The PDK used here is IHP SG13G2 with a modified .lib file: the timing, capacitance and power values were changed, while the .lef, .gds and wire RC files are unchanged. All results below are for the modified .lib, and differ from what the original PDK gives.

--- src/rtl/cnt_en_ctrl.sv ---
// rtl/cnt_en_ctrl.sv - count-enable controller: prescaled T pulses with run/step/oneshot control
// Drives the T input of a downstream 4-bit synchronous up counter.
module cnt_en_ctrl (
  input  logic       clk,
  input  logic       res,
  input  logic       start,
  input  logic       stop,
  input  logic       step,
  input  logic [3:0] div,
  input  logic       oneshot,
  input  logic [3:0] limit,
  output logic       t,
  output logic       run,
  output logic       done,
  output logic [3:0] issued
);

  typedef enum logic [1:0] {
    IDLE = 2'd0,
    RUN  = 2'd1,
    STEP = 2'd2
  } state_t;

  state_t     st;
  logic [3:0] psc;
  logic [3:0] div_q;
  logic [3:0] lim_q;
  logic       last_q;

  // last_q marks that the final oneshot pulse is out; the following edge retires to IDLE with done
  always_ff @(posedge clk or posedge res) begin
    if (res) begin
      st     <= IDLE;
      psc    <= 4'd0;
      div_q  <= 4'd0;
      lim_q  <= 4'd0;
      last_q <= 1'b0;
      t      <= 1'b0;
      run    <= 1'b0;
      done   <= 1'b0;
      issued <= 4'd0;
    end else begin
      t    <= 1'b0;
      done <= 1'b0;
      case (st)
        IDLE: begin
          psc <= 4'd0;
          if (start) begin
            st     <= RUN;
            run    <= 1'b1;
            issued <= 4'd0;
            div_q  <= div;
            lim_q  <= limit;
            last_q <= 1'b0;
          end else if (step) begin
            st     <= STEP;
            t      <= 1'b1;
            issued <= issued + 4'd1;
          end
        end
        RUN: begin
          if (stop) begin
            st     <= IDLE;
            run    <= 1'b0;
            psc    <= 4'd0;
            last_q <= 1'b0;
          end else if (start) begin
            psc    <= 4'd0;
            issued <= 4'd0;
            div_q  <= div;
            lim_q  <= limit;
            last_q <= 1'b0;
          end else if (last_q) begin
            st     <= IDLE;
            run    <= 1'b0;
            done   <= 1'b1;
            psc    <= 4'd0;
            last_q <= 1'b0;
          end else if (psc == div_q) begin
            // reload point: a new div only takes effect here
            t      <= 1'b1;
            psc    <= 4'd0;
            div_q  <= div;
            issued <= issued + 4'd1;
            last_q <= oneshot && (issued == lim_q);
          end else begin
            psc <= psc + 4'd1;
          end
        end
        STEP: begin
          st <= IDLE;
        end
        default: begin
          st  <= IDLE;
          run <= 1'b0;
          psc <= 4'd0;
        end
      endcase
    end
  end

endmodule

--- config.mk ---
export PLATFORM = ihp-sg13g2
export DESIGN_NAME = cnt_en_ctrl
export DESIGN_NICKNAME = d
export VERILOG_FILES = /design/src/rtl/cnt_en_ctrl.sv
export SDC_FILE = /design/constraint.sdc
export NUM_CORES = 1
export LEC_CHECK = 0
export BUFFER_PORTS_ARGS = -buffer_cell sg13g2_buf_2
export CORE_UTILIZATION = 40
export DETAILED_ROUTE_END_ITERATION = 10
export LIB_FILES = /design/modified/sg13g2_stdcell_typ_1p20V_25C.lib
export PLACE_DENSITY_LB_ADDON = 0.08
export SYNTH_ARGS = -nofsm -noshare
export SYNTH_HDL_FRONTEND = slang
export SYNTH_SLANG_ARGS = --single-unit
--- constraint.sdc ---
create_clock -name clk -period 2.4 [get_ports clk]
set_input_delay 0.36 -clock clk [delete_from_list [all_inputs] [get_ports clk]]
set_output_delay 0.36 -clock clk [all_outputs]
set_load 0.1 [all_outputs]
--- ihp-sg13g2_excerpts/config.mk ---
# From ihp-sg13g2/config.mk (excerpt)
# A value set with ?= is a default, which the design's own settings replace.
export DONT_USE_CELLS += \
sg13g2_lgcp_1 \
sg13g2_sighold \
sg13g2_slgcp_1 \
sg13g2_dfrbp_2
export CORE_MARGIN ?= 17.5
export PLACE_DENSITY ?= 0.65
export MIN_ROUTING_LAYER    ?= Metal2
export MAX_ROUTING_LAYER    ?= Metal5
--- ihp-sg13g2_excerpts/tech.lef ---
# From ihp-sg13g2/lef/sg13g2_tech.lef (excerpt)
LAYER Metal1
  TYPE ROUTING ;
  DIRECTION HORIZONTAL ;
  PITCH 0.42 ;
  WIDTH 0.16 ;
END Metal1
LAYER Metal2
  TYPE ROUTING ;
  DIRECTION VERTICAL ;
  PITCH 0.48 ;
  WIDTH 0.20 ;
END Metal2
LAYER Metal3
  TYPE ROUTING ;
  DIRECTION HORIZONTAL ;
  PITCH 0.42 ;
  WIDTH 0.20 ;
END Metal3
LAYER Metal4
  TYPE ROUTING ;
  DIRECTION VERTICAL ;
  PITCH 0.48 ;
  WIDTH 0.20 ;
END Metal4
LAYER Metal5
  TYPE ROUTING ;
  DIRECTION HORIZONTAL ;
  PITCH 0.42 ;
  WIDTH 0.20 ;
END Metal5
# From ihp-sg13g2/lef/sg13g2_stdcell.lef (excerpt)
SITE CoreSite
  CLASS CORE ;
  SIZE 0.48 BY 3.78 ;
END CoreSite
--- ihp-sg13g2_excerpts/setRC.tcl ---
# From ihp-sg13g2/setRC.tcl (excerpt)
# Resistance in kohm and capacitance in pF, per um of wire. Final timing uses extracted values instead.
set_layer_rc -layer Metal2 -resistance 2.53519E-03 -capacitance 1.69121E-04
set_layer_rc -layer Metal3 -resistance 1.54329E-03 -capacitance 1.82832E-04
set_layer_rc -layer Metal4 -resistance 6.31424E-04 -capacitance 1.66454E-04
set_layer_rc -layer Metal5 -resistance 6.84051E-04 -capacitance 8.57431E-05
set_wire_rc -signal -resistance 2.07259E-03 -capacitance 1.73072E-04
set_wire_rc -clock -resistance 2.48603E-03 -capacitance 1.44812E-04
--- ihp-sg13g2_excerpts/modified/cells.lib ---
/* modified .lib (not the original values) */
/* Excerpt of the modified library that the flow read. Cells: for some kinds of gate, the type with
   the most total area after synthesis (run 1). It also covers part of the worst setup path after
   synthesis (run 1). Some of that path's arcs have their delay table, with only the index points
   near the path's slews and loads. Of an arc's conditions, only those that set its delay on the
   path are kept. Further tables are examples, with their first few index points only. Other cells,
   attributes and tables are omitted. */
/* /design/modified/sg13g2_stdcell_typ_1p20V_25C.lib (modified) */
library (sg13g2_stdcell_typ_1p20V_25C) {
  delay_model : table_lookup;
  capacitive_load_unit (1,pf);
  leakage_power_unit : "1pW";
  time_unit : "1ns";
  voltage_unit : "1V";
  nom_voltage : 1.2;
  power_lut_template (POWER_7x7ds1) {
    variable_1 : input_transition_time;
    variable_2 : total_output_net_capacitance;
  }
  lu_table_template (TIMING_DELAY_7x7ds1) {
    variable_1 : input_net_transition;
    variable_2 : total_output_net_capacitance;
  }
  power_lut_template (passive_POWER_7x1ds1) {
    variable_1 : input_transition_time;
  }
  cell (sg13g2_a221oi_1) {
    area : 14.5152;
    cell_leakage_power : 252.57;
    pin (Y) {
      direction : "output";
      function : "!((A1*A2)+(B1*B2)+C1)";
    }
    pin (A1) {
      direction : "input";
      capacitance : 0.00302588;
      rise_capacitance : 0.00300008;
      fall_capacitance : 0.00305169;
    }
    pin (A2) {
      direction : "input";
      capacitance : 0.00306252;
      rise_capacitance : 0.00311178;
      fall_capacitance : 0.00301327;
    }
    pin (B1) {
      direction : "input";
      capacitance : 0.00298302;
      rise_capacitance : 0.00297453;
      fall_capacitance : 0.00299151;
    }
    pin (B2) {
      direction : "input";
      capacitance : 0.003081;
      rise_capacitance : 0.00314695;
      fall_capacitance : 0.00301506;
    }
    pin (C1) {
      direction : "input";
      capacitance : 0.00291302;
      rise_capacitance : 0.00299204;
      fall_capacitance : 0.002834;
    }
  }
  cell (sg13g2_a22oi_1) {
    area : 10.8486;
    pin (Y) {
      direction : "output";
      function : "!((A1*A2)+(B1*B2))";
      timing () {
        related_pin : "B1";
        timing_sense : negative_unate;
        timing_type : combinational;
        when : "(A1 * !A2)";
        cell_fall (TIMING_DELAY_7x7ds1) {
          index_1 ("0.0186, 0.0966");
          index_2 ("0.001, 0.0234, 0.039");
          values ( \
            "0.0306458, 0.103368, 0.153225", \
            "0.0507576, 0.132425, 0.182862" \
          );
        }
      }
    }
    pin (A1) {
      direction : "input";
      capacitance : 0.00316568;
      rise_capacitance : 0.00314218;
      fall_capacitance : 0.00318918;
    }
    pin (A2) {
      direction : "input";
      capacitance : 0.0031576;
      rise_capacitance : 0.00321;
      fall_capacitance : 0.00310522;
    }
    pin (B1) {
      direction : "input";
      capacitance : 0.00309863;
      rise_capacitance : 0.00323855;
      fall_capacitance : 0.00295871;
    }
    pin (B2) {
      direction : "input";
      capacitance : 0.0030757;
      rise_capacitance : 0.00314037;
      fall_capacitance : 0.00301104;
    }
  }
  cell (sg13g2_and4_1) {
    area : 14.5152;
    cell_leakage_power : 329.643;
    pin (X) {
      direction : "output";
      function : "(A*B*C*D)";
      timing () {
        related_pin : "A";
        timing_sense : positive_unate;
        timing_type : combinational;
        cell_rise (TIMING_DELAY_7x7ds1) {
          index_1 ("0.0186, 0.0966");
          index_2 ("0.001, 0.0234");
          values ( \
            "0.106956, 0.184851", \
            "0.135228, 0.213768" \
          );
        }
      }
    }
    pin (A) {
      direction : "input";
      capacitance : 0.00218019;
      rise_capacitance : 0.00216789;
      fall_capacitance : 0.00219249;
    }
    pin (B) {
      direction : "input";
      capacitance : 0.00229613;
      rise_capacitance : 0.00232784;
      fall_capacitance : 0.00226441;
    }
    pin (C) {
      direction : "input";
      capacitance : 0.00229189;
      rise_capacitance : 0.00233217;
      fall_capacitance : 0.00225162;
    }
    pin (D) {
      direction : "input";
      capacitance : 0.00229922;
      rise_capacitance : 0.00234818;
      fall_capacitance : 0.00225025;
    }
  }
  cell (sg13g2_buf_4) {
    area : 14.5152;
    cell_leakage_power : 549.887;
    pin (X) {
      direction : "output";
      function : "A";
      timing () {
        related_pin : "A";
        timing_sense : positive_unate;
        timing_type : combinational;
        cell_fall (TIMING_DELAY_7x7ds1) {
          index_1 ("0.0186, 0.0966");
          index_2 ("0.001, 0.0936, 0.156");
          values ( \
            "0.0605713, 0.122847, 0.157197", \
            "0.0968497, 0.160103, 0.194606" \
          );
        }
      }
    }
    pin (A) {
      direction : "input";
      capacitance : 0.00496088;
      rise_capacitance : 0.00517133;
      fall_capacitance : 0.00475045;
    }
  }
  cell (sg13g2_dfrbpq_1) {
    area : 48.9888;
    cell_leakage_power : 735.143;
    pin (Q) {
      direction : "output";
      function : "IQ";
      timing () {
        related_pin : "CLK";
        timing_sense : non_unate;
        timing_type : rising_edge;
        cell_rise (TIMING_DELAY_7x7ds1) {
          index_1 ("0.0186, 0.0966, 0.174");
          index_2 ("0.001, 0.0234");
          values ( \
            "0.12036, 0.170598", \
            "0.14929, 0.199971", \
            "0.169055, 0.219643" \
          );
        }
      }
    }
    pin (CLK) {
      direction : "input";
      capacitance : 0.00252041;
      rise_capacitance : 0.00270211;
      fall_capacitance : 0.00230842;
      internal_power () {
        rise_power (passive_POWER_7x1ds1) {
          index_1 ("0.0186, 0.0966, 0.174");
          values ( \
            "0.012041, 0.0116199, 0.0116487" \
          );
        }
      }
    }
    pin (D) {
      direction : "input";
      capacitance : 0.00129185;
      rise_capacitance : 0.00128267;
      fall_capacitance : 0.00130105;
    }
    pin (RESET_B) {
      direction : "input";
      capacitance : 0.00462886;
      rise_capacitance : 0.0046379;
      fall_capacitance : 0.00462133;
    }
    ff (IQ,IQN) {
      clear : "RESET_B'";
      clocked_on : "CLK";
      next_state : "D";
    }
  }
  cell (sg13g2_inv_1) {
    area : 5.4432;
    cell_leakage_power : 64.2633;
    pin (Y) {
      direction : "output";
      function : "!(A)";
      timing () {
        related_pin : "A";
        timing_sense : negative_unate;
        timing_type : combinational;
        cell_fall (TIMING_DELAY_7x7ds1) {
          index_1 ("0.0186, 0.0966");
          index_2 ("0.001, 0.0234, 0.039");
          values ( \
            "0.0157082, 0.0569971, 0.0842203", \
            "0.0313505, 0.0931015, 0.122831" \
          );
        }
      }
    }
    pin (A) {
      direction : "input";
      capacitance : 0.00318287;
      rise_capacitance : 0.00324031;
      fall_capacitance : 0.00312544;
    }
  }
  cell (sg13g2_mux2_1) {
    area : 18.144;
    cell_leakage_power : 512.385;
    pin (X) {
      direction : "output";
      function : "(!S*A0)+(S*A1)";
      timing () {
        related_pin : "A0";
        timing_sense : positive_unate;
        timing_type : combinational;
        cell_rise (TIMING_DELAY_7x7ds1) {
          index_1 ("0.0186, 0.0966, 0.174");
          index_2 ("0.001, 0.0234, 0.039");
          values ( \
            "0.0637652, 0.120764, 0.156591", \
            "0.0924288, 0.149696, 0.185601", \
            "0.111934, 0.169922, 0.205943" \
          );
        }
      }
      internal_power () {
        related_pin : "S";
        rise_power (POWER_7x7ds1) {
          index_1 ("0.0186, 0.0966");
          index_2 ("0.001, 0.0234");
          values ( \
            "0.0112552, 0.0117271", \
            "0.0111419, 0.0115899" \
          );
        }
      }
    }
    pin (A0) {
      direction : "input";
      capacitance : 0.00266933;
      rise_capacitance : 0.00271009;
      fall_capacitance : 0.00262856;
    }
    pin (A1) {
      direction : "input";
      capacitance : 0.00276923;
      rise_capacitance : 0.00280982;
      fall_capacitance : 0.00272863;
    }
    pin (S) {
      direction : "input";
      capacitance : 0.0048483;
      rise_capacitance : 0.00489273;
      fall_capacitance : 0.00480387;
    }
  }
  cell (sg13g2_nand2b_1) {
    area : 9.072;
    cell_leakage_power : 167.203;
    pin (Y) {
      direction : "output";
      function : "!(!A_N*B)";
      timing () {
        related_pin : "A_N";
        timing_sense : positive_unate;
        timing_type : combinational;
        cell_rise (TIMING_DELAY_7x7ds1) {
          index_1 ("0.0186, 0.0966");
          index_2 ("0.001, 0.0234, 0.039");
          values ( \
            "0.0645915, 0.145778, 0.199744", \
            "0.105947, 0.187841, 0.242039" \
          );
        }
      }
    }
    pin (A_N) {
      direction : "input";
      capacitance : 0.00273546;
      rise_capacitance : 0.00277196;
      fall_capacitance : 0.00269896;
    }
    pin (B) {
      direction : "input";
      capacitance : 0.00369095;
      rise_capacitance : 0.00383533;
      fall_capacitance : 0.00354659;
    }
  }
  cell (sg13g2_nor2_1) {
    area : 7.2576;
    cell_leakage_power : 98.679;
    pin (Y) {
      direction : "output";
      function : "!(A+B)";
      timing () {
        related_pin : "A";
        timing_sense : negative_unate;
        timing_type : combinational;
        cell_rise (TIMING_DELAY_7x7ds1) {
          index_1 ("0.0186, 0.0966");
          index_2 ("0.001, 0.0234");
          values ( \
            "0.049918, 0.205771", \
            "0.0780766, 0.242808" \
          );
        }
      }
    }
    pin (A) {
      direction : "input";
      capacitance : 0.00301027;
      rise_capacitance : 0.00298206;
      fall_capacitance : 0.00303849;
    }
    pin (B) {
      direction : "input";
      capacitance : 0.00288987;
      rise_capacitance : 0.00296284;
      fall_capacitance : 0.00281689;
    }
  }
  cell (sg13g2_o21ai_1) {
    area : 9.072;
    cell_leakage_power : 141.837;
    pin (Y) {
      direction : "output";
      function : "!((A1+A2)*B1)";
      timing () {
        related_pin : "A1";
        timing_sense : negative_unate;
        timing_type : combinational;
        cell_rise (TIMING_DELAY_7x7ds1) {
          index_1 ("0.0186, 0.0966");
          index_2 ("0.001, 0.0234");
          values ( \
            "0.0875624, 0.292951", \
            "0.124906, 0.335402" \
          );
        }
      }
      internal_power () {
        related_pin : "B1";
        rise_power (POWER_7x7ds1) {
          index_1 ("0.0186, 0.0966, 0.174");
          index_2 ("0.001, 0.0234");
          values ( \
            "0.00233029, 0.00303695", \
            "0.00211926, 0.00271218", \
            "0.00232328, 0.00251313" \
          );
        }
      }
    }
    pin (A1) {
      direction : "input";
      capacitance : 0.00380985;
      rise_capacitance : 0.00391452;
      fall_capacitance : 0.00370518;
    }
    pin (A2) {
      direction : "input";
      capacitance : 0.00377488;
      rise_capacitance : 0.00398612;
      fall_capacitance : 0.00356364;
    }
    pin (B1) {
      direction : "input";
      capacitance : 0.00362688;
      rise_capacitance : 0.00372857;
      fall_capacitance : 0.00352519;
    }
  }
  cell (sg13g2_or3_1) {
    area : 12.7008;
    cell_leakage_power : 251.161;
    pin (X) {
      direction : "output";
      function : "(A+B+C)";
      timing () {
        related_pin : "B";
        timing_sense : positive_unate;
        timing_type : combinational;
        cell_fall (TIMING_DELAY_7x7ds1) {
          index_1 ("0.0966, 0.174, 0.3294");
          index_2 ("0.001, 0.0234");
          values ( \
            "0.14377, 0.213005", \
            "0.162995, 0.233686", \
            "0.192414, 0.266165" \
          );
        }
      }
    }
    pin (A) {
      direction : "input";
      capacitance : 0.00233481;
      rise_capacitance : 0.00234433;
      fall_capacitance : 0.00232529;
    }
    pin (B) {
      direction : "input";
      capacitance : 0.00227487;
      rise_capacitance : 0.00230794;
      fall_capacitance : 0.00224179;
    }
    pin (C) {
      direction : "input";
      capacitance : 0.00216277;
      rise_capacitance : 0.00224945;
      fall_capacitance : 0.0020761;
    }
  }
  cell (sg13g2_xnor2_1) {
    area : 14.5152;
    cell_leakage_power : 307.732;
    pin (Y) {
      direction : "output";
      function : "!(A^B)";
      timing () {
        related_pin : "A";
        timing_sense : non_unate;
        timing_type : combinational;
        cell_rise (TIMING_DELAY_7x7ds1) {
          index_1 ("0.0186, 0.0966, 0.174");
          index_2 ("0.001, 0.0234");
          values ( \
            "0.0484125, 0.165909", \
            "0.0729246, 0.194539", \
            "0.088152, 0.219267" \
          );
        }
      }
    }
    pin (A) {
      direction : "input";
      capacitance : 0.00742076;
      rise_capacitance : 0.00746457;
      fall_capacitance : 0.00737695;
    }
    pin (B) {
      direction : "input";
      capacitance : 0.00671657;
      rise_capacitance : 0.00674469;
      fall_capacitance : 0.00668845;
    }
  }
}
(results with the modified .lib)
; Word-level counts from Yosys, hierarchy flattened
; Cells that the tools add are included.
[word_totals]
ff_bits = 22
elab_cells = 81
[classes]
n_addsub = 2
eq_ne = 11
mux = 49
n_bitwise = 1
reduce_logical = 9
[ops]
columns = op, count
row1 = 4-bit 2-to-1 mux, 17
row2 = 4-bit one-hot mux with 2 select lines, 4
row3 = 1-bit 2-to-1 mux, 19
row4 = 3-bit != test (second input constant), 5
row5 = 2-bit 2-to-1 mux, 5
row6 = 5-bit AND reduction, 2
row7 = 4-bit by 1-bit adder with 4-bit output (second input constant), 2
row8 = 4-bit equality test, 2
row9 = 2-bit != test (second input constant), 2
row10 = 1-bit one-hot mux with 2 select lines, 2
row11 = 2-bit one-hot mux with 2 select lines, 1
row12 = 2-bit AND reduction, 2
row13 = 4-bit AND reduction, 1
row14 = 1-bit one-hot mux with 3 select lines, 1
row15 = 3-bit AND reduction, 1
row16 = 2-bit by 1-bit equality test with 1-bit output (second input constant), 1
row17 = 2-bit equality test (second input constant), 1
row18 = 2-bit logical NOT, 1
row19 = 2-bit nonzero test, 1
row20 = 1-bit logical AND, 1
row21 = 1-bit inverter, 1

; Logic depth before layout (Yosys ltp)
; Gate-level depths: netlist (run 1).
[logic_depth]
depth_word = 7
ltp_mapped = 6

; Worst setup path after synthesis (run 1)
; OpenSTA, ideal clock, no wires.
[synth_path]
path_kind = input port to flip-flop
startpoint = in start
endpoint = reg issued[1]
setup_time_ns = 0.104
arrival_ns = 0.979
required_ns = 2.296
setup_slack_ns = 1.317
cell_stages = 6
path_buffers = 1
path_cell_list = inv_1 -> o21ai_1 -> a22oi_1 -> or3_1 -> buf_4 -> o21ai_1
[synth_via]
elab_chain_len = 3
[synth_rtl]
columns = item, line_no
row1 = "start, declared", 6  ; input logic start,
row2 = 4-bit 2-to-1 mux, 67  ; end else if (start) begin
row3 = 4-bit 2-to-1 mux, 62  ; if (stop) begin
row4 = 4-bit one-hot mux with 2 select lines, 45  ; case (st)
row5 = "end signal, assigned", 58  ; issued <= issued + 4'd1;
row6 = "end signal, assigned", 84  ; issued <= issued + 4'd1;
row7 = "end, declared", 15  ; output logic [3:0] issued
; Parallel ways exist; a longest one is shown, timed or not. The select of a mux whose other input is x is not followed.
; A chain may end at the register's enable or synchronous reset.

; Final worst setup path (run 1)
[layout_path]
startpoint = reg st[0]
endpoint = reg last_q
[layout_via]
elab_chain_len = 3
[layout_rtl]
columns = item, line_no
row1 = "start, declared", 24  ; state_t st;
row2 = "start signal, assigned", 33  ; st <= IDLE;
row3 = "start signal, assigned", 49  ; st <= RUN;
row4 = "start signal, assigned", 56  ; st <= STEP;
row5 = 2-bit by 1-bit equality test with 1-bit output / 2-bit logical NOT (equally long branches), 45
row6 = 2-bit nonzero test (no line) / 2-bit != test (equally long branches), --
row7 = 2-bit AND reduction (no line), --
row8 = "end signal, assigned", 85  ; last_q <= oneshot && (issued == lim_q);
row9 = "end, declared", 28  ; logic last_q;
; Parallel ways exist; a longest one is shown, timed or not.

; Use of the excerpt's cells after synthesis (run 1)
[synth_cell_usage]
columns = lib_cell, count, total_area_um2
row1 = dfrbpq_1, 22, 1077.8
row2 = mux2_1, 8, 145.2
row3 = o21ai_1, 16, 145.2
row4 = xnor2_1, 6, 87.1
row5 = nand2b_1, 6, 54.4
row6 = nor2_1, 7, 50.8
row7 = and4_1, 2, 29.0
row8 = inv_1, 4, 21.8
row9 = a221oi_1, 1, 14.5
row10 = buf_4, 1, 14.5
row11 = or3_1, 1, 12.7
row12 = a22oi_1, 1, 10.8
row13 = types not in the excerpt (11), 27, 283.0
row14 = all cells, 102, 1946.8

; Worst setup path after synthesis (run 1), arc by arc
; OpenSTA, ideal clock, no wires.
[synth_launch]
path_kind = input port to flip-flop
input_arrival_ns = 0.3600
[synth_path_arcs]
columns = lib_cell, arc, edges, input_transition_ns, fanout, load_cap_pF, arc_delay_ns
row1 = inv_1, A -> Y, rise -> fall, 0.0000, 5, 0.0153, 0.0352
row2 = o21ai_1, A1 -> Y, fall -> rise, 0.0381, 1, 0.0032, 0.1176
row3 = a22oi_1, B1 -> Y, rise -> fall, 0.0921, 6, 0.0228, 0.1288
row4 = or3_1, B -> X, fall -> fall, 0.1223, 1, 0.0048, 0.1618
row5 = buf_4, A -> X, fall -> fall, 0.0371, 5, 0.0178, 0.0805
row6 = o21ai_1, A1 -> Y, fall -> rise, 0.0283, 1, 0.0013, 0.0948
[synth_capture]
arrival_ns = 0.9787
required_ns = 2.2956
setup_slack_ns = 1.3169

(results with the modified .lib)
==> metrics.json, run 1 <==
{
  "run_status": {"value": "completed"},
  "grt.overflow.total": {"value": 0},
  "ys.warnings.count": {"value": 1},
  "timing.final.max_slew_violations": {"value": 0},
  "cts_tree": {"value": "done"},
  "holdWs": {"value": 0.264, "unit": "ns"},
  "routed_wl": {"value": 3100, "unit": "um"},
  "max_stage_delay": {"value": 0.24, "unit": "ns"},
  "drv_fanout": {"value": 0},
  "drt_first_pass_iters": {"value": 4},
  "cts.repair.resized": {"value": 0},
  "cts_max_path_buffers": {"value": 2},
  "totalNegativeSetupSlack": {"value": 0, "unit": "ns"},
  "synth_largest_type_area_fraction": {"value": 0.554},
  "hold_buffers": {"value": 0},
  "start_kind": {"value": "flip-flop"},
  "route.vias.total": {"value": 788},
  "standard_cell_core_area": {"value": 0.00470, "unit": "mm^2"},
  "ir_worst_vdd": {"value": 2.85, "unit": "mV"},
  "synthTopCellsByArea": {"value": "dfrbpq_1, mux2_1, o21ai_1"},
  "worst_path_max_delay_cell": {"value": "nor4_1"},
  "yosysTopAreaCell": {"value": "dfrbpq_1"},
  "max_freq": {"value": 0.865, "unit": "GHz"},
  "crit_family": {"value": "simple AND/OR/NAND/NOR gates"},
  "routabilityCongestion": {"value": 0.470},
  "synth-main-ff-cell": {"value": "dfrbpq_1"},
  "global_route_wire_length_before_repair": {"value": 5260, "unit": "um"},
  "nWellTaps": {"value": 0},
  "ant_nets": {"value": 0},
  "drt_iter0_drc": {"value": 68},
  "chipWidth": {"value": 105, "unit": "um"},
  "antennaDiodeCount": {"value": 0},
  "powerDensity": {"value": 620, "unit": "mW/mm^2"},
  "worst_slew_margin_rel": {"value": 0.890},
  "vias_in_the_first_global_route": {"value": 869},
  "timing.critical_path.cells": {"value": "buf_1, nand2b_1, nor4_1, nand4_1, o21ai_1"},
  "insertion_delay": {"value": 0.20, "unit": "ns"},
  "wp_data_arrival": {"value": 1.24, "unit": "ns"},
  "syn_to_final_growth": {"value": 13.5, "unit": "%"},
  "timing.setup.critical_path_class": {"value": "reg -> reg"},
  "path_buf_inv": {"value": 1},
  "grt_max_degree": {"value": 9},
  "fin_skew": {"value": 0.00535, "unit": "ns"},
  "setup_viol_count_final": {"value": 0},
  "final-hold-violation-count": {"value": 0},
  "final_min_period_over_clock_period": {"value": 0.482},
  "synth_most_common_cell": {"value": "dfrbpq_1"},
  "detail_route.wl_per_cell": {"value": 23.3, "unit": "um"},
  "mappedNetlistArea": {"value": 0.00195, "unit": "mm^2"},
  "syn-num-nets": {"value": 116},
  "synth_cell_types": {"value": 23},
  "worst_setup_path_end_kind": {"value": "flip-flop"},
  "cts_post_setup_buffers_inserted": {"value": 0},
  "cp.required": {"value": 2.49, "unit": "ns"},
  "dieHeight": {"value": 105, "unit": "um"},
  "sequential_element_share_of_the_synthesized_area": {"value": 0.554},
  "root_buffer": {"value": "buf_2"},
  "power.static_leakage": {"value": 348, "unit": "nW"},
  "antenna_found_initial": {"value": 0},
  "detailed_place_hpwl": {"value": 2430, "unit": "um"},
  "minimum_clock_period_after_layout": {"value": 1.16, "unit": "ns"},
  "ctsHtreeMaxLevel": {"value": 2},
  "tightestPinTransition": {"value": 0.275, "unit": "ns"},
  "design.portCount": {"value": 21},
  "fin_nets": {"value": 147},
  "worst-path-max-fanout": {"value": 5},
  "die-area": {"value": 0.0110, "unit": "mm^2"},
  "floorplan.initialDensity": {"value": 0.414},
  "postSynthRegisterBits": {"value": 22},
  "postSynthCellCount": {"value": 102},
  "detail_route.vias_per_cell": {"value": 5.92},
  "synth.top_cells.by_count": {"value": "dfrbpq_1, o21ai_1, mux2_1"},
  "grt_setup_unrepaired": {"value": "no"},
  "avgSynthCellArea": {"value": 19.1, "unit": "um^2"},
  "remaining_drc_errors": {"value": 0},
  "min-delay-path-class": {"value": "reg -> reg"},
  "clock_sink_count": {"value": 22},
  "grt_use_total": {"value": 0.0446},
  "share_of_layout_cells_above_drive_strength_1": {"value": 0.211},
  "cts.clk_slew.worst_paths": {"value": 0.06, "unit": "ns"},
  "io_buffers": {"value": 20},
  "cts_inserted_buffers": {"value": 5},
  "max_cap_violations": {"value": 0},
  "floorplan.rows": {"value": 18}
}
[per-layer routing]
| layer | wire, um | global-route usage |
|---|---|---|
| Metal3 | 1480 | 0.0745 |
| Metal5 | 0 | 0 |
| Metal4 | 18 | 0 |
| Metal2 | 1600 | 0.108 |
[through the flow]
step                      cells  power [mW]  area [um^2]  worst slack, ns   util
final                       133        1.37         2210             1.24  0.470
after global routing        133        1.44         2210             1.10  0.470
after global placement      126        1.23         2150             1.08  0.457
after CTS                   133        1.38         2210             1.21  0.470
after floorplan             102        1.14         1950             1.32      -
after detailed placement    126        1.24         2150             1.08  0.457
[flip-flops by register name, summed over array words and instances, names as in the netlist]
register	count
div_q	4
done	1
issued	4
last_q	1
lim_q	4
psc	4
run	1
st	2
t	1
[report_power, final]
group	switching [mW]	internal, mW
sequential	0.0731	0.711
clock	0.0749	0.0727
combinational	0.237	0.200
total	0.385	0.985
[kinds of logic (layout without fill, tap and decap cells)]
logic type / after synthesis / after routing / synth area share
DFF: 22 / 22 / 0.554
xor gates and xnor gates: 11 / 11 / 0.0820
and+or+nand+nor: 38 / 38 / 0.184
muxes: 8 / 8 / 0.0746
AOI/OAI and AO/OA: 18 / 18 / 0.0876
buffers and inverters: 5 / 36 / 0.0186
[cells in the final DEF, fill, tap and decap left out, types with 2 or more instances in the layout]
cell       n
xor2_1     5
nand4_1    3
mux2_1     8
xnor2_1    6
nor3_1     2
o21ai_1   16
buf_1      7
nor4_1     2
and4_1     2
and2_1     3
buf_2     25
nor2_1     7
nand3_1    2
dfrbpq_1  22
inv_1      4
nand2_1    6
nand2b_1   6
[final cells by class]
cell class	instances	area (um^2)
fillers	286	2490
multi-input cells	75	833
repair buffers	25	218
flip-flops and latches	22	1080
inverters	4	21.8
clock buffers	7	59.9
[path summary, 6_finish.rpt]
kind	cells past startpoint	startpoint	slack [ns]	to
setup reg to reg	5	st[0]	1.24	last_q
min in group asynchronous	2	res	0.45	div_q[2]
setup / recovery	5	st[0]	1.24	last_q
hold reg to reg	1	div_q[1]	0.26	div_q[1]
hold / removal	1	div_q[1]	0.26	div_q[1]
max in group asynchronous	4	res	1.56	issued[2]
Power figures use the tool's default switching activity.
==> inputs of run 2 (changes only) <==
==> constraint.sdc (replaced) <==
create_clock -name clk -period 1.1 [get_ports clk]
set_input_delay 0.165 -clock clk [delete_from_list [all_inputs] [get_ports clk]]
set_output_delay 0.165 -clock clk [all_outputs]
set_load 0.1 [all_outputs]
(results with the modified .lib)
==> run 2 against run 1 <==
Net effect:
- clock-buffer cell count unchanged
- sequential share of layout area decreased by 1.3 points
- clock power increased by 110%
- die area unchanged
- design area increased by 2.8%
- global-route usage decreased by 0.096 points
- combinational power increased by 130%
==> metrics.json, run 2 (same netlist as run 1, synthesis figures left out) <==
{
  "finalPower": {"value": 3.04, "unit": "mW", "change": "+120%"},
  "grt.overflow.total": {"value": 0, "change": "unchanged"},
  "min-delay-path-class": {"value": "in -> reg"},
  "ant_nets": {"value": 0, "change": "unchanged"},
  "start_kind": {"value": "flip-flop"},
  "leading_cell_types_in_the_layout_fill_and_taps_excluded": {"value": "buf_2, dfrbpq_1, o21ai_1"},
  "cts_post_setup_buffers_inserted": {"value": 0, "change": "unchanged"},
  "final.setup.worst_slack": {"value": 0.0930, "unit": "ns", "change": "-1.15 ns"},
  "detailed_place_hpwl": {"value": 2540, "unit": "um", "change": "+4.8%"},
  "floorplan.initialDensity": {"value": 0.414, "change": "unchanged"},
  "cts_tree": {"value": "done"},
  "grt_use_total": {"value": 0.0437, "change": "-0.000962"},
  "metal2_wire_length": {"value": 1600, "unit": "um", "change": "-0.25%"},
  "power.static_leakage": {"value": 343, "unit": "nW", "change": "-1.4%"},
  "detailroute.wirelength.metal3": {"value": 1510, "unit": "um", "change": "+1.6%"},
  "finalNonFillerCells": {"value": 140, "change": "+5.3%"},
  "routed-wl-metal4": {"value": 32, "unit": "um", "change": "+78%"},
  "detail_route.vias_per_cell": {"value": 5.74, "change": "-3.2%"},
  "totalNegativeSetupSlack": {"value": 0, "unit": "ns", "change": "unchanged"},
  "worst_setup_path_end_kind": {"value": "flip-flop"},
  "final-hold-violation-count": {"value": 0, "change": "unchanged"},
  "worst_slew_margin_rel": {"value": 0.917, "change": "+0.0264"},
  "floorplan.rows": {"value": 18, "change": "unchanged"},
  "clock_sink_count": {"value": 22, "change": "unchanged"},
  "worst_path_max_delay_cell": {"value": "dfrbpq_1"},
  "worst-path-max-fanout": {"value": 4, "change": "-1"},
  "reported_net_switching_power": {"value": 856, "unit": "uW", "change": "+120%"},
  "chipWidth": {"value": 105, "unit": "um", "change": "unchanged"},
  "fin_skew": {"value": 0.00493, "unit": "ns", "change": "-0.000422 ns"},
  "detail_route.wl_per_cell": {"value": 22.4, "unit": "um", "change": "-3.9%"},
  "share_of_layout_cells_above_drive_strength_1": {"value": 0.207, "change": "-0.00338"},
  "antenna_found_initial": {"value": 0, "change": "unchanged"},
  "powerDensity": {"value": 1340, "unit": "mW/mm^2", "change": "+120%"},
  "routabilityCongestion": {"value": 0.484, "change": "+3.0%"},
  "standard_cell_core_area": {"value": 0.00470, "unit": "mm^2", "change": "unchanged"},
  "drv_fanout": {"value": 0, "change": "unchanged"},
  "hold_buffers": {"value": 0, "change": "unchanged"},
  "die-area": {"value": 0.0110, "unit": "mm^2", "change": "unchanged"},
  "tightestPinTransition": {"value": 0.209, "unit": "ns", "change": "-0.0663 ns"},
  "design.portCount": {"value": 21, "change": "unchanged"},
  "drt_iter0_drc": {"value": 32, "change": "-53%"},
  "vias_in_the_first_global_route": {"value": 876, "change": "+0.81%"},
  "dp.cells": {"value": 133, "change": "+5.6%"},
  "remaining_drc_errors": {"value": 0, "change": "unchanged"},
  "cp.required": {"value": 1.20, "unit": "ns", "change": "-1.29 ns"},
  "timing.setup.critical_path_class": {"value": "reg -> reg"},
  "fin_nets": {"value": 154, "change": "+4.8%"},
  "grt_max_degree": {"value": 9, "change": "unchanged"},
  "postLayoutCoreUtil": {"value": 0.483, "change": "+0.0131"},
  "seq_power_share": {"value": 0.565, "change": "-0.008"},
  "pwr-share-comb": {"value": 0.331, "change": "+0.012"},
  "wp_data_arrival": {"value": 1.10, "unit": "ns", "change": "-0.14 ns"},
  "place_area": {"value": 0.00220, "unit": "mm^2", "change": "+2.4%"},
  "max_cap_violations": {"value": 0, "change": "unchanged"},
  "timing.final.max_slew_violations": {"value": 0, "change": "unchanged"},
  "power.internal": {"value": 2.18, "unit": "mW", "change": "+120%"},
  "non_filler_cell_area_final": {"value": 0.00227, "unit": "mm^2", "change": "+2.8%"},
  "switching_share": {"value": 0.282, "change": "+0.000955"},
  "routed_wl": {"value": 3140, "unit": "um", "change": "+1.1%"},
  "run_status": {"value": "completed"},
  "antennaDiodeCount": {"value": 0, "change": "unchanged"},
  "global_route_wire_length_before_repair": {"value": 5190, "unit": "um", "change": "-1.4%"},
  "max_freq": {"value": 0.993, "unit": "GHz", "change": "+15%"},
  "drt_first_pass_iters": {"value": 4, "change": "unchanged"},
  "io_buffers": {"value": 20, "change": "unchanged"},
  "max_stage_delay": {"value": 0.18, "unit": "ns", "change": "-0.06 ns"},
  "timing.critical_path.cells": {"value": "xnor2_1, and4_1, a22oi_1, buf_1, o21ai_1, o21ai_1"},
  "ctsHtreeMaxLevel": {"value": 2, "change": "unchanged"},
  "cts_inserted_buffers": {"value": 5, "change": "unchanged"},
  "route.vias.total": {"value": 803, "change": "+1.9%"},
  "holdWs": {"value": 0.126, "unit": "ns", "change": "-0.137 ns"},
  "cts_max_path_buffers": {"value": 2, "change": "unchanged"},
  "cts.clk_slew.worst_paths": {"value": 0.06, "unit": "ns", "change": "about the same"},
  "minimum_clock_period_after_layout": {"value": 1.01, "unit": "ns", "change": "-0.150 ns"},
  "power.share.clock": {"value": 0.105, "change": "-0.003"},
  "setup_viol_count_final": {"value": 0, "change": "unchanged"},
  "preCtsSetupSlack": {"value": 0.0701, "unit": "ns", "change": "-1.01 ns"},
  "crit_path_frequent_cell": {"value": "o21ai_1"},
  "syn_to_final_growth": {"value": 16.7, "unit": "%"},
  "most_frequent_standard_cell_in_the_layout_excluding_fill_and_tap_cells": {"value": "buf_2"},
  "root_buffer": {"value": "buf_2"},
  "nWellTaps": {"value": 0, "change": "unchanged"},
  "cts.repair.resized": {"value": 0, "change": "unchanged"},
  "ir_worst_vdd": {"value": 10.9, "unit": "mV", "change": "+280%"},
  "dieHeight": {"value": 105, "unit": "um", "change": "unchanged"},
  "final_min_period_over_clock_period": {"value": 0.915, "change": "+0.434"},
  "insertion_delay": {"value": 0.19, "unit": "ns", "change": "about the same"}
}
## run 2: area by class of cell
type / count / area (um^2)
fill: 280 / 2430
timing repair buffer: 32 / 269
sequential: 22 / 1080
multi-input combinational: 75 / 844
clock buffer: 7 / 59.9
inverter: 4 / 21.8
## run 2: worst max-delay path: cells and delay by family (launching register included)
kind | cells | cell delay, ns
compound gates | 3 | 0.34
flops | 1 | 0.18
simple gates | 1 | 0.16
buf+inv | 1 | 0.13
xor+xnor | 1 | 0.10
## run 2: worst paths after layout
kind	start	end	slack, ns	cells past startpoint
max	psc[3]	issued[3]	0.09	6
min	div[3]	div_q[3]	0.13	2
max reg2reg	psc[3]	issued[3]	0.09	6
min reg2reg	lim_q[1]	lim_q[1]	0.26	1
max in group asynchronous	res	t	0.67	3
min in group asynchronous	res	lim_q[3]	0.17	2
## run 2: per-layer routing
layer | share of wire | global-route usage | vias to the layer above
Metal1 | - | - | 450
Metal2 | 0.51 | 0.100 | 343
Metal3 | 0.48 | 0.0772 | 10
Metal4 | 0.010 | 0 | 0
Metal5 | 0 | 0 | -
## run 2: power by group through the flow
stage	sequential, mW	combinational, mW	clock, mW
floorplan	1.94	0.547	0
global placement	1.74	0.993	0
detailed placement	1.74	1.00	0
CTS	1.72	1.01	0.327
global route	1.75	1.07	0.364
finish	1.71	1.00	0.318
